[src/rtl/axis_complex_frame_reader_pkg.sv]
// Shared types, default widths and the shift-and-saturate arithmetic
// used by the complex frame reader.
package axis_complex_frame_reader_pkg;

  typedef enum logic [1:0] {
    ST_IDLE  = 2'd0,
    ST_READ  = 2'd1,
    ST_DRAIN = 2'd2
  } rd_state_e;

  localparam int DEF_AXIS_TDATA_WIDTH = 32;
  localparam int DEF_BRAM_DATA_WIDTH  = 64;
  localparam int DEF_BRAM_ADDR_WIDTH  = 32;
  localparam int DEF_FRAME_ADDR_WIDTH = 10;

  // Wide enough for any accumulator half up to 64 bits.
  localparam int SAT_CALC_WIDTH = 64;
  typedef logic signed [SAT_CALC_WIDTH-1:0] sat_calc_t;

  // Arithmetic right shift, then clamp into the signed range of out_width bits.
  function automatic sat_calc_t shift_saturate(input sat_calc_t  acc,
                                               input logic [4:0] shift,
                                               input int         out_width);
    sat_calc_t shifted;
    sat_calc_t max_val;
    sat_calc_t min_val;
    sat_calc_t result;
    shifted = acc >>> shift;
    max_val = (sat_calc_t'(1) <<< (out_width - 1)) - sat_calc_t'(1);
    min_val = -(sat_calc_t'(1) <<< (out_width - 1));
    if (shifted > max_val) begin
      result = max_val;
    end else if (shifted < min_val) begin
      result = min_val;
    end else begin
      result = shifted;
    end
    return result;
  endfunction

endpackage

[src/rtl/axis_complex_frame_reader_if.sv]
// AXI4-Stream beat channel (data, valid, last, ready) carried by the frame
// reader's master port.
interface axis_complex_frame_reader_if #(
  parameter int TDATA_WIDTH = 32
) ();

  logic [TDATA_WIDTH-1:0] tdata;
  logic                   tvalid;
  logic                   tlast;
  logic                   tready;

  modport master (
    output tdata,
    output tvalid,
    output tlast,
    input  tready
  );

  modport slave (
    input  tdata,
    input  tvalid,
    input  tlast,
    output tready
  );

endinterface

[src/rtl/axis_complex_frame_reader_skid_fifo2.sv]
// Two-entry output buffer; the head entry drives the stream directly so it
// stays stable while the consumer stalls.
module axis_skid_fifo2 #(
  parameter int WIDTH = 33
) (
  input  logic             aclk,
  input  logic             aresetn,
  input  logic             wr_en,
  input  logic [WIDTH-1:0] wr_data,
  input  logic             rd_en,
  output logic [WIDTH-1:0] rd_data,
  output logic             valid,
  output logic [1:0]       count
);

  logic [WIDTH-1:0] mem_q [2];
  logic             wr_ptr_q;
  logic             rd_ptr_q;
  logic [1:0]       count_q;
  logic             push;
  logic             pop;

  assign pop  = rd_en && (count_q != 2'd0);
  assign push = wr_en && ((count_q != 2'd2) || pop);

  // NOTE: sequential state uses non-blocking assignments so every register
  // samples the pre-edge values, independent of statement order.
  always_ff @(posedge aclk or negedge aresetn) begin
    if (!aresetn) begin
      // NOTE: the storage is reset because the head entry is the visible
      // tdata/tlast, which must read zero out of reset.
      for (int i = 0; i < 2; i++) begin
        mem_q[i] <= '0;
      end
      wr_ptr_q <= 1'b0;
      rd_ptr_q <= 1'b0;
      count_q  <= 2'd0;
    end else begin
      if (push) begin
        mem_q[wr_ptr_q] <= wr_data;
        wr_ptr_q        <= ~wr_ptr_q;
      end
      if (pop) begin
        rd_ptr_q <= ~rd_ptr_q;
      end
      case ({push, pop})
        2'b10:   count_q <= count_q + 2'd1;
        2'b01:   count_q <= count_q - 2'd1;
        default: count_q <= count_q;
      endcase
    end
  end

  assign rd_data = mem_q[rd_ptr_q];
  assign valid   = (count_q != 2'd0);
  assign count   = count_q;

endmodule

[src/rtl/axis_complex_frame_reader.sv]
// Streams one frame of complex accumulator words out of BRAM port B, scaling
// each {imag, real} half by 2^-n with saturation, as an AXI4-Stream frame.
module axis_complex_frame_reader
  import axis_complex_frame_reader_pkg::*;
#(
  parameter int AXIS_TDATA_WIDTH = DEF_AXIS_TDATA_WIDTH,
  parameter int BRAM_DATA_WIDTH  = DEF_BRAM_DATA_WIDTH,
  parameter int BRAM_ADDR_WIDTH  = DEF_BRAM_ADDR_WIDTH,
  parameter int FRAME_ADDR_WIDTH = DEF_FRAME_ADDR_WIDTH
) (
  input  logic                       aclk,
  input  logic                       aresetn,
  input  logic                       RD_start,
  input  logic [4:0]                 RD_log_count,
  output logic                       RD_busy,
  output logic [15:0]                RD_frame_count,
  axis_complex_frame_reader_if.master M_AXIS,
  output logic [BRAM_ADDR_WIDTH-1:0] bram_portb_addr,
  output logic                       bram_portb_clk,
  output logic                       bram_portb_en,
  input  logic [BRAM_DATA_WIDTH-1:0] bram_portb_rddata
);

  localparam int OUT_HALF_W = AXIS_TDATA_WIDTH / 2;
  localparam int ACC_HALF_W = BRAM_DATA_WIDTH / 2;
  localparam int ENTRY_W    = AXIS_TDATA_WIDTH + 1;
  localparam logic [FRAME_ADDR_WIDTH-1:0] LAST_ADDR = '1;

  rd_state_e                   state_q;
  rd_state_e                   state_d;
  logic [FRAME_ADDR_WIDTH-1:0] rd_addr_q;
  logic [4:0]                  log_count_q;
  logic                        rd_pending_q;
  logic                        rd_pending_last_q;
  logic [15:0]                 frame_count_q;

  logic                        start_accept;
  logic                        rd_issue;
  logic                        rd_issue_last;
  logic [2:0]                  in_use;

  logic [ENTRY_W-1:0]          fifo_wr_data;
  logic [ENTRY_W-1:0]          fifo_rd_data;
  logic                        fifo_valid;
  logic                        fifo_pop;
  logic [1:0]                  fifo_count;

  logic signed [ACC_HALF_W-1:0] acc_re;
  logic signed [ACC_HALF_W-1:0] acc_im;
  logic [OUT_HALF_W-1:0]        beat_re;
  logic [OUT_HALF_W-1:0]        beat_im;

  // ---------------------------------------------------------------- FSM
  always_ff @(posedge aclk or negedge aresetn) begin
    if (!aresetn) begin
      state_q <= ST_IDLE;
    end else begin
      state_q <= state_d;
    end
  end

  // NOTE: every combinational output gets a default first so no path can
  // leave it unassigned and infer a latch.
  always_comb begin
    state_d = state_q;
    case (state_q)
      ST_IDLE:  if (RD_start)                  state_d = ST_READ;
      ST_READ:  if (rd_issue_last)             state_d = ST_DRAIN;
      ST_DRAIN: if (fifo_pop && M_AXIS.tlast)  state_d = ST_IDLE;
      default:                                 state_d = ST_IDLE;
    endcase
  end

  // A read may only go out if the buffer will still have room for it once
  // the beat leaving this cycle and the read already in the BRAM are counted.
  assign in_use = 3'(fifo_count) + 3'(rd_pending_q) - 3'(fifo_pop);

  always_comb begin
    RD_busy       = (state_q != ST_IDLE);
    start_accept  = (state_q == ST_IDLE) && RD_start;
    rd_issue      = (state_q == ST_READ) && (fifo_count != 2'd2) && (in_use < 3'd2);
    rd_issue_last = rd_issue && (rd_addr_q == LAST_ADDR);
  end

  // ------------------------------------------------------ read sequencing
  always_ff @(posedge aclk or negedge aresetn) begin
    if (!aresetn) begin
      rd_addr_q         <= '0;
      log_count_q       <= 5'd0;
      rd_pending_q      <= 1'b0;
      rd_pending_last_q <= 1'b0;
      frame_count_q     <= 16'd0;
    end else begin
      if (start_accept) begin
        rd_addr_q   <= '0;
        log_count_q <= RD_log_count;
      end else if (rd_issue && !rd_issue_last) begin
        rd_addr_q <= rd_addr_q + FRAME_ADDR_WIDTH'(1);
      end
      rd_pending_q      <= rd_issue;
      rd_pending_last_q <= rd_issue_last;
      if (fifo_pop && M_AXIS.tlast) begin
        frame_count_q <= frame_count_q + 16'd1;
      end
    end
  end

  assign bram_portb_clk  = aclk;
  assign bram_portb_en   = rd_issue;
  assign bram_portb_addr = BRAM_ADDR_WIDTH'(rd_addr_q);
  assign RD_frame_count  = frame_count_q;

  // ------------------------------------------------------------ datapath
  assign acc_re = bram_portb_rddata[ACC_HALF_W-1:0];
  assign acc_im = bram_portb_rddata[BRAM_DATA_WIDTH-1:ACC_HALF_W];

  assign beat_re = OUT_HALF_W'(shift_saturate(sat_calc_t'(acc_re), log_count_q, OUT_HALF_W));
  assign beat_im = OUT_HALF_W'(shift_saturate(sat_calc_t'(acc_im), log_count_q, OUT_HALF_W));

  assign fifo_wr_data = {rd_pending_last_q, beat_im, beat_re};

  axis_skid_fifo2 #(
    .WIDTH (ENTRY_W)
  ) u_out_buf (
    .aclk    (aclk),
    .aresetn (aresetn),
    .wr_en   (rd_pending_q),
    .wr_data (fifo_wr_data),
    .rd_en   (M_AXIS.tready),
    .rd_data (fifo_rd_data),
    .valid   (fifo_valid),
    .count   (fifo_count)
  );

  assign fifo_pop      = fifo_valid && M_AXIS.tready;
  assign M_AXIS.tvalid = fifo_valid;
  assign M_AXIS.tdata  = fifo_rd_data[AXIS_TDATA_WIDTH-1:0];
  assign M_AXIS.tlast  = fifo_rd_data[AXIS_TDATA_WIDTH];

endmodule

[src/flat_wrapper.sv]
// flat-port wrapper written by rule: the top's interface ports become plain ports
module axis_complex_frame_reader_flat import axis_complex_frame_reader_pkg::*;
#(
  parameter int AXIS_TDATA_WIDTH = DEF_AXIS_TDATA_WIDTH,
  parameter int BRAM_DATA_WIDTH  = DEF_BRAM_DATA_WIDTH,
  parameter int BRAM_ADDR_WIDTH  = DEF_BRAM_ADDR_WIDTH,
  parameter int FRAME_ADDR_WIDTH = DEF_FRAME_ADDR_WIDTH
)
  (aclk, aresetn, RD_start, RD_log_count, RD_busy, RD_frame_count, bram_portb_addr, bram_portb_clk, bram_portb_en, bram_portb_rddata, M_AXIS_tdata, M_AXIS_tvalid, M_AXIS_tlast, M_AXIS_tready);
  axis_complex_frame_reader_if #(.TDATA_WIDTH((32))) M_AXIS_i ();
  input  logic aclk;
  input  logic aresetn;
  input  logic RD_start;
  input  logic [4:0] RD_log_count;
  output logic RD_busy;
  output logic [15:0] RD_frame_count;
  output logic [BRAM_ADDR_WIDTH-1:0] bram_portb_addr;
  output logic bram_portb_clk;
  output logic bram_portb_en;
  input  logic [BRAM_DATA_WIDTH-1:0] bram_portb_rddata;
  output wire logic [$bits(M_AXIS_i.tdata)-1:0] M_AXIS_tdata;
  output wire logic [$bits(M_AXIS_i.tvalid)-1:0] M_AXIS_tvalid;
  output wire logic [$bits(M_AXIS_i.tlast)-1:0] M_AXIS_tlast;
  input wire logic [$bits(M_AXIS_i.tready)-1:0] M_AXIS_tready;
  assign M_AXIS_tdata = M_AXIS_i.tdata;
  assign M_AXIS_tvalid = M_AXIS_i.tvalid;
  assign M_AXIS_tlast = M_AXIS_i.tlast;
  assign M_AXIS_i.tready = M_AXIS_tready;
  axis_complex_frame_reader #(.AXIS_TDATA_WIDTH(AXIS_TDATA_WIDTH), .BRAM_DATA_WIDTH(BRAM_DATA_WIDTH), .BRAM_ADDR_WIDTH(BRAM_ADDR_WIDTH), .FRAME_ADDR_WIDTH(FRAME_ADDR_WIDTH)) u_core (.aclk(aclk), .aresetn(aresetn), .RD_start(RD_start), .RD_log_count(RD_log_count), .RD_busy(RD_busy), .RD_frame_count(RD_frame_count), .M_AXIS(M_AXIS_i), .bram_portb_addr(bram_portb_addr), .bram_portb_clk(bram_portb_clk), .bram_portb_en(bram_portb_en), .bram_portb_rddata(bram_portb_rddata));
endmodule
[config.mk]
export PLATFORM = ihp-sg13g2
export DESIGN_NAME = axis_complex_frame_reader_flat
export DESIGN_NICKNAME = d
export VERILOG_FILES = /design/src/rtl/axis_complex_frame_reader_pkg.sv /design/src/rtl/axis_complex_frame_reader_if.sv /design/src/rtl/axis_complex_frame_reader_skid_fifo2.sv /design/src/rtl/axis_complex_frame_reader.sv /design/src/flat_wrapper.sv
export SDC_FILE = /design/constraint.sdc
export NUM_CORES = 1
export LEC_CHECK = 0
export BUFFER_PORTS_ARGS = -buffer_cell sg13g2_buf_4
export CORE_ASPECT_RATIO = 0.6
export CORE_MARGIN = 20
export CORE_UTILIZATION = 51
export CTS_CLUSTER_DIAMETER = 150
export CTS_CLUSTER_SIZE = 8
export DETAILED_ROUTE_END_ITERATION = 12
export GPL_ROUTABILITY_DRIVEN = 0
export HOLD_SLACK_MARGIN = 0.15
export PLACE_DENSITY = 0.73
export SETUP_SLACK_MARGIN = 0.4
export SYNTH_ARGS = -nofsm -noshare
export SYNTH_HDL_FRONTEND = slang
export SYNTH_HIERARCHICAL = 1
export SYNTH_SLANG_ARGS = --single-unit
[constraint.sdc]
create_clock -name aclk -period 4.8 [get_ports aclk]
set_input_delay 0.96 -clock aclk [delete_from_list [all_inputs] [get_ports aclk]]
set_output_delay 0.96 -clock aclk [all_outputs]
set_load 0.01 [all_outputs]
# After elaboration in Yosys (flattened, before gate mapping)
# Cells that the tools add are included.
# totals
reg_bits	105
latchBits	0
ramBits	0
rom_bits	0
out_inout_bits	85
wordCells	74
mem_count	0
# op_classes
add_sub_neg	6
n_mul	0
div_mod_pow	0
order_cmp	8
n_eq_ne	9
shift	2
n_mux	17
bitwise	4
n_reduce_logical	17
# ops
op	n
two-way mux 33 bit	4
greater-than comparator 64 x 16 -> 1 bit (second input constant)	2
less-than comparator 64 x 16 -> 1 bit (second input constant)	2
>>> shifter 32 x 5 -> 64 bit	2
bitwise mux 66 bit	1
two-way mux 16 bit	4
demux 33 bit (select 1 bit)	1
two-way mux 10 bit	2
adder 16 x 1 -> 16 bit (second input constant)	1
adder 10 x 1 -> 10 bit (second input constant)	1
equality test 10 bit (second input constant)	1
logical AND 1 bit	9
nonzero test 2 bit	4
two-way mux 2 bit	3
case mux 2 bit (3 select lines)	1
equality test 2 x 1 -> 1 bit (second input constant)	2
equality test 2 bit (second input constant)	2
>= comparator 2 bit (second input constant)	2
!= test 2 x 1 -> 1 bit (second input constant)	2
!= test 2 bit (second input constant)	2
NOT 1 -> 2 bit	2
case mux 2 bit (2 select lines)	1
adder 2 x 1 -> 3 bit	1
less-than comparator 3 x 2 -> 1 bit (second input constant)	1
9 further kinds	10

# Longest topological paths before layout
# Gate-level depths: netlist (run 1).
# logic_depth
depth_word	10
mapped_depth	16
mapped_depth_nobuf	11

# Hierarchy
# The synthesis (run 1) kept the hierarchy.
# modules_own_cells
mod	n_inst	cells_each	area_per_inst_um2	seq_area_each_um2
axis_complex_frame_reader	1	712	10402.3	1714.6
axis_skid_fifo2	1	273	6325.0	3429.2

==> flow_summary_export.csv, run 1 <==
group,metric,value,unit
grt,grtUsageTotal,9.41,%
critical_path,crit_type,"clock port to output port",
clock_network,insertion_delay,0.29,ns
clock_network,cts_buffers,17,
sta,rsz0062_at_grt,"false",
sta,whs,0.288,ns
synthesis,synth_seq_cells,105,
routing,metal3_length,17.1,mm
routing,num_vias,7887,
routing,route.detailed.drc,0,
critical_path,start_kind,"clock port",
sta,hold_viol_final,0,
status,status,"finished, violations left",
routing,wl_metal2,18.1,mm
clock_network,cts_setup_buffers,0,
grt,antenna_found_initial,0,
worst_hold_path,worstHoldStart,"u_core/RD_frame_count[15]$_DFFE_PN0P_",
grt,grt_pass1_vias,8199,
routing,wl,36.1,mm
grt,metal2_usage,21.5,%
floorplanning,start_util,52.7,%
floorplanning,die_h,180,µm
routing,wl_per_cell,30.6,µm
clock_network,cts_tree,"done",
placement,place_inst,1145,
power,power_density,235,nW/µm²
sta,drv_fanout,1,
grt,grt-ovfl-total,0,
routing,dr_wl_metal4,759,µm
sta,finalSetupTns,0,ns
layout,final.fill_count,1636,
synthesis,seq_area_frac_synth,30.8,%
layout,n_antenna_cell,0,
sta,slew_headroom,81.6,%
clock_network,postCtsHoldBufs,0,
critical_path,endpoint_kind,"output port",
synthesis,syn_area,16700,µm²
grt,grt_pass1_wl,56.3,mm
critical_path,reg2reg_from,"u_core/log_count_q[1]$_DFFE_PN0P_",
synthesis,syn_area_per_cell,17.0,µm²
synthesis,synth_warnings,5,
clock_network,post_cts_resized,0,
floorplanning,num_rows,36,
placement,io_buffers,135,
floorplanning,die-area,49400,µm²
clock_network,clk_pin_slew,0.03,ns
grt,grtUsagemetal4,0.0348,%
routing,drtIter0Drc,381,
sta,finalMaxSlewViolations,0,
synthesis,synth_cells,985,
routing,ant_nets,0,
job,cap_violations,0,
floorplanning,die_w,274,µm
routing,drt-vias-per-instance,6.70,
worst_hold_path,hp-class,"flip-flop to flip-flop",
sta,worst_clock_skew,0.00602,ns
power,vdd_drop_max,4.37,mV
sta,tightest_slew,0.460,ns
routing,dr.pass1.iters,5,
critical_path,crit_arrival,2.75,ns
power,p_leak,926,nW
floorplanning,pin_count,158,
sta,setup_violations,0,
layout,final_nets,1237,
layout,syn2layout_area_growth,14.3,%
clock_network,clock_tree.buffer_depth,2,
critical_path,crit_fanout,16,
layout,fin_cells,1177,
floorplanning,n_tap_cell,0,
critical_path,required,3.84,ns
clock_network,clk_root_buffer_cell,"buf_8",
layout,drive_gt1_share,16.4,%
critical_path,startpoint,"aclk",
status,violations,"max-fanout violations",
layout,seq_area,5140,µm²
placement,dpl.hpwl,29.8,mm
grt,busiest_layer,"Metal2",
layout,multi_input_area,9890,µm²
grt,metal3_usage,16.5,%
layout,mostFrequentLayoutCells,"164 x mux2_1, 141 x buf_4, 131 x buf_1",
clock_network,ctsHtreeMaxLevel,4,
synthesis,ys_types,43,
grt,grt_max_degree,17,
floorplanning,fp.coreArea,31700,µm²
layout,mostFrequentLayoutCell,"mux2_1",
==> through the flow <==
stage	cell area, µm²	setup slack [ns]	total power, W	util (%)
after floorplan	16900	1.37	0.00314	-
after global placement	18200	1.38	0.00364	57.4
after detailed placement	18200	1.38	0.00366	57.4
after CTS	19100	1.06	0.00451	60.2
after global routing	19100	1.05	0.00471	60.2
final	19100	1.09	0.00448	60.2
==> report_power, final <==
group / internal [W] / switching [W] / total [W]
logic: 0.00101 / 0.000879 / 0.00189
registers: 0.00164 / 0.000123 / 0.00176
clock network: 0.000572 / 0.000264 / 0.000837
total: 0.00322 / 0.00127 / 0.00448
==> kinds of logic after synthesis <==
| logic type | after synthesis | synth area share [%] |
|---|---|---|
| AOI/OAI and AO/OA | 230 | 14.0 |
| xor gates and xnor gates | 28 | 2.43 |
| buffers and inverters | 147 | 10.1 |
| DFF | 105 | 30.8 |
| muxes | 214 | 28.5 |
| other | 1 | 0.0434 |
| and+or+nand+nor | 260 | 14.1 |
==> synthesized netlist by cell type (all sizes together) <==
cell	count	area, µm²
xor2	14	203
and2	24	220
nand4	11	120
dfrbpq	105	5140
a221oi	5	72.6
a22oi	39	423
buf	121	1540
xnor2	14	203
a21o	32	406
inv	26	151
nand3b	18	229
nor2b	10	102
a21oi	90	865
o21ai	64	581
or3	1	12.7
mux2	170	3100
or2	5	47.2
mux4	44	1680
nor4	7	98.0
or4	4	58.1
nor3	14	134
nand2	56	406
and4	5	74.4
tielo	1	7.26
nor2	65	479
and3	3	38.1
nand2b	11	105
nand3	26	236
==> layer usage <==
layer   share of wire, %  up-vias
Metal4               2.1       11
Metal3                47      176
Metal1                 -     4041
Metal5              0.39        -
Metal2                50     3659
==> flip-flops by register name (all words and copies together), names as in the netlist <==
name,cells
u_core/u_out_buf/mem_q,66
u_core/RD_frame_count,16
u_core/rd_addr_q,10
u_core/log_count_q,5
u_core/state_q,2
u_core/u_out_buf/count,2
u_core/rd_pending_last_q,1
u_core/rd_pending_q,1
u_core/u_out_buf/rd_ptr_q,1
u_core/u_out_buf/wr_ptr_q,1
==> layout make-up <==
cell class,count,area share (%)
Clock buffer,33,4.79
Inverter,26,0.788
Multi-Input combinational cell,732,51.7
Sequential cell,105,26.9
Tie cell,22,0.835
Timing Repair Buffer,259,15.0
==> path summary, 6_finish.rpt <==
path | endpoint | slack (ns) | cells past startpoint
worst max register to register | u_core/u_out_buf/mem_q[39]$_DFFE_PN0P_ | 1.58 | 16
worst min register to register | u_core/RD_frame_count[15]$_DFFE_PN0P_ | 0.29 | 1
min in group asynchronous | u_core/rd_pending_last_q$_DFF_PN0_ | 0.89 | 1
worst max-delay path | bram_portb_clk | 1.09 | 3
worst min-delay path | u_core/RD_frame_count[15]$_DFFE_PN0P_ | 0.29 | 1
max in group asynchronous | u_core/u_out_buf/mem_q[24]$_DFFE_PN0P_ | 3.15 | 4
==> worst max-delay path: stages <==
cell	delay, ns
buf_8	0.15
buf_16	0.12
buf_4	0.07
Note: power is estimated with default switching activity, not from simulation.
==> inputs of run 2 (changes only) <==
- ABC_AREA: unset -> 1
- clock period: 4.8 -> 3.5 ns (I/O delays scaled with it)
==> run 2 against run 1 <==
The flow still finishes with violations (max-fanout violations); register-to-register slack worse by 0.53 ns; critical path type unchanged; largest cell class unchanged; global-route usage up 1.1 points; largest power group is now registers; non-clock buffer count up 20; final area down 2.5%.
==> flow_summary_export.csv, run 2 <==
group,metric,value,unit
sta,slew_headroom,87.1,%
sta,drv_fanout,1,
floorplanning,fp.coreArea,29900,µm²
synthesis,synth_comb_area_leader,"simple AND/OR/NAND/NOR gates",
clock_network,ctsHtreeMaxLevel,4,
placement,place_ws,0.990,ns
clock_network,post_cts_resized,0,
synthesis,seq_area_frac_synth,32.8,%
placement,dpl.hpwl,31.5,mm
routing,wl,37.8,mm
sta,rsz0062_at_grt,"false",
critical_path,start_kind,"clock port",
layout,final_nets,1558,
synthesis,synth_cells,1286,
critical_path,endpoint_kind,"output port",
synthesis,synth_area_leader_cell,"dfrbpq_1",
synthesis,syn_area_per_cell,12.2,µm²
job,cap_violations,0,
power,vdd_drop_max,5.00,mV
layout,final.fill_count,1659,
layout,n_antenna_cell,0,
clock_network,clk_pin_slew,0.03,ns
layout,top_register,"u_core/u_out_buf/mem_q",
synthesis,synthFlopType,"dfrbpq_1",
floorplanning,pin_count,158,
layout,syn2layout_area_growth,18.8,%
clock_network,cts_buffers,17,
clock_network,clock_tree.buffer_depth,2,
routing,route.detailed.drc,0,
sta,whs,0.286,ns
sta,hold_viol_final,0,
sta,setup_violations,0,
worst_hold_path,whs_path_depth,1,
layout,mostFrequentLayoutCell,"nand2_1",
synthesis,muxShareOfSynthArea,5.90,%
grt,grt_pass1_wl,59.6,mm
clock_network,cts_setup_buffers,0,
grt,antenna_found_initial,0,
layout,mostFrequentLayoutCells,"349 x nand2_1, 154 x buf_1, 141 x buf_4",
synthesis,yosysMostFrequentCell,"nand2_1",
layout,drive_gt1_share,12.9,%
sta,setup_ws,0.698,ns
clock_network,insertion_delay,0.30,ns
routing,wl_per_cell,25.3,µm
critical_path,crit_type,"clock port to output port",
routing,dr.pass1.iters,5,
synthesis,synth_area_leaders,"dfrbpq_1 33%, nand2_1 16%, nand3_1 7.2%",
routing,drt-vias-per-instance,6.12,
critical_path,ff2ff_path_depth,16,
floorplanning,num_rows,35,
synthesis,synth_compound_area_share,11.8,%
floorplanning,die_w,266,µm
floorplanning,start_util,52.4,%
synthesis,synth_simple_gate_area_share,39.2,%
synthesis,netlist.area_leader.share,32.8,%
worst_hold_path,hp-class,"flip-flop to flip-flop",
synthesis,synth_commonest_cells,"349 x nand2_1, 125 x nand3_1, 118 x a21oi_1",
synthesis,syn_area,15700,µm²
clock_network,cts_tree,"done",
floorplanning,die-area,46900,µm²
status,violations,"max-fanout violations",
grt,grtUsageTotal,10.6,%
routing,ant_nets,0,
critical_path,crit_arrival,2.10,ns
grt,grt_pass1_vias,9525,
grt,grt_max_degree,17,
sta,tightest_slew,0.322,ns
floorplanning,die_h,176,µm
synthesis,ys_types,32,
routing,num_vias,9173,
clock_network,clk_root_buffer_cell,"buf_8",
synthesis,synth_seq_cells,105,
grt,grt-ovfl-total,0,
critical_path,crit_fanout,16,
placement,io_buffers,135,
sta,finalMaxSlewViolations,0,
routing,drtIter0Drc,486,
synthesis,synth_warnings,5,
power,power_density,281,nW/µm²
synthesis,synthXorXnorAreaFrac,1.30,%
sta,worst_clock_skew,0.00832,ns
critical_path,required,2.80,ns
floorplanning,n_tap_cell,0,
power,p_leak,807,nW
layout,largest_reg_flops,66,
sta,finalSetupTns,0,ns
status,status,"finished, violations left",
clock_network,postCtsHoldBufs,0,
run 2: metal layers:
layer,wire length (µm),share of wire [%],global-route usage [%]
Metal4,852,2.3,0
Metal2,17600,47,22.8
Metal5,54,0.14,0
Metal3,19300,51,19.7
run 2: power breakdown:
group          total (W)  internal (W)  switching (W)
Sequential       0.00239       0.00221       0.000180
Clock            0.00116      0.000785       0.000372
Combinational    0.00169      0.000822       0.000872
Total            0.00524       0.00381        0.00142
run 2: layout make-up:
type,instances,area [µm²],share of cell area (%)
clock buffers,33,916,4.92
inverters,50,285,1.53
multi-input cells,1009,9140,49.0
flip-flops and latches,105,5140,27.6
tie cells,22,160,0.857
repair buffers,279,3000,16.1
run 2: logic make-up after synthesis:
logic type      count (synthesis)
simple gates                  743
compound gates                201
buf+inv                       171
flops                         105
mux                            51
xor+xnor                       14
other cells                     1
run 2: metrics by stage:
| step | area (µm²) | instances | utilization, % | power [W] |
|---|---|---|---|---|
| after floorplan | 15800 | 1307 | - | 0.00345 |
| after global placement | 17700 | 1466 | 59.3 | 0.00409 |
| after detailed placement | 17700 | 1466 | 59.3 | 0.00411 |
| after CTS | 18600 | 1498 | 62.3 | 0.00527 |
| after global routing | 18600 | 1498 | 62.3 | 0.00550 |
| final | 18600 | 1498 | 62.3 | 0.00524 |
run 2: path summary, 6_finish.rpt:
path | from | to | slack [ns]
min in group asynchronous | aresetn | u_core/RD_frame_count[12]$_DFFE_PN0P_ | 0.61
min reg2reg | u_core/RD_frame_count[15]$_DFFE_PN0P_ | u_core/RD_frame_count[15]$_DFFE_PN0P_ | 0.29
min | u_core/RD_frame_count[15]$_DFFE_PN0P_ | u_core/RD_frame_count[15]$_DFFE_PN0P_ | 0.29
max reg2reg | u_core/log_count_q[1]$_DFFE_PN0P_ | u_core/u_out_buf/mem_q[5]$_DFFE_PN0P_ | 1.05
max in group asynchronous | aresetn | u_core/rd_addr_q[6]$_DFFE_PN0P_ | 2.09
max | aclk | bram_portb_clk | 0.70
run 2: worst max-delay path, stage by stage:
cell and delay [ns]:
buf_8 0.15, buf_16 0.12, buf_4 0.07
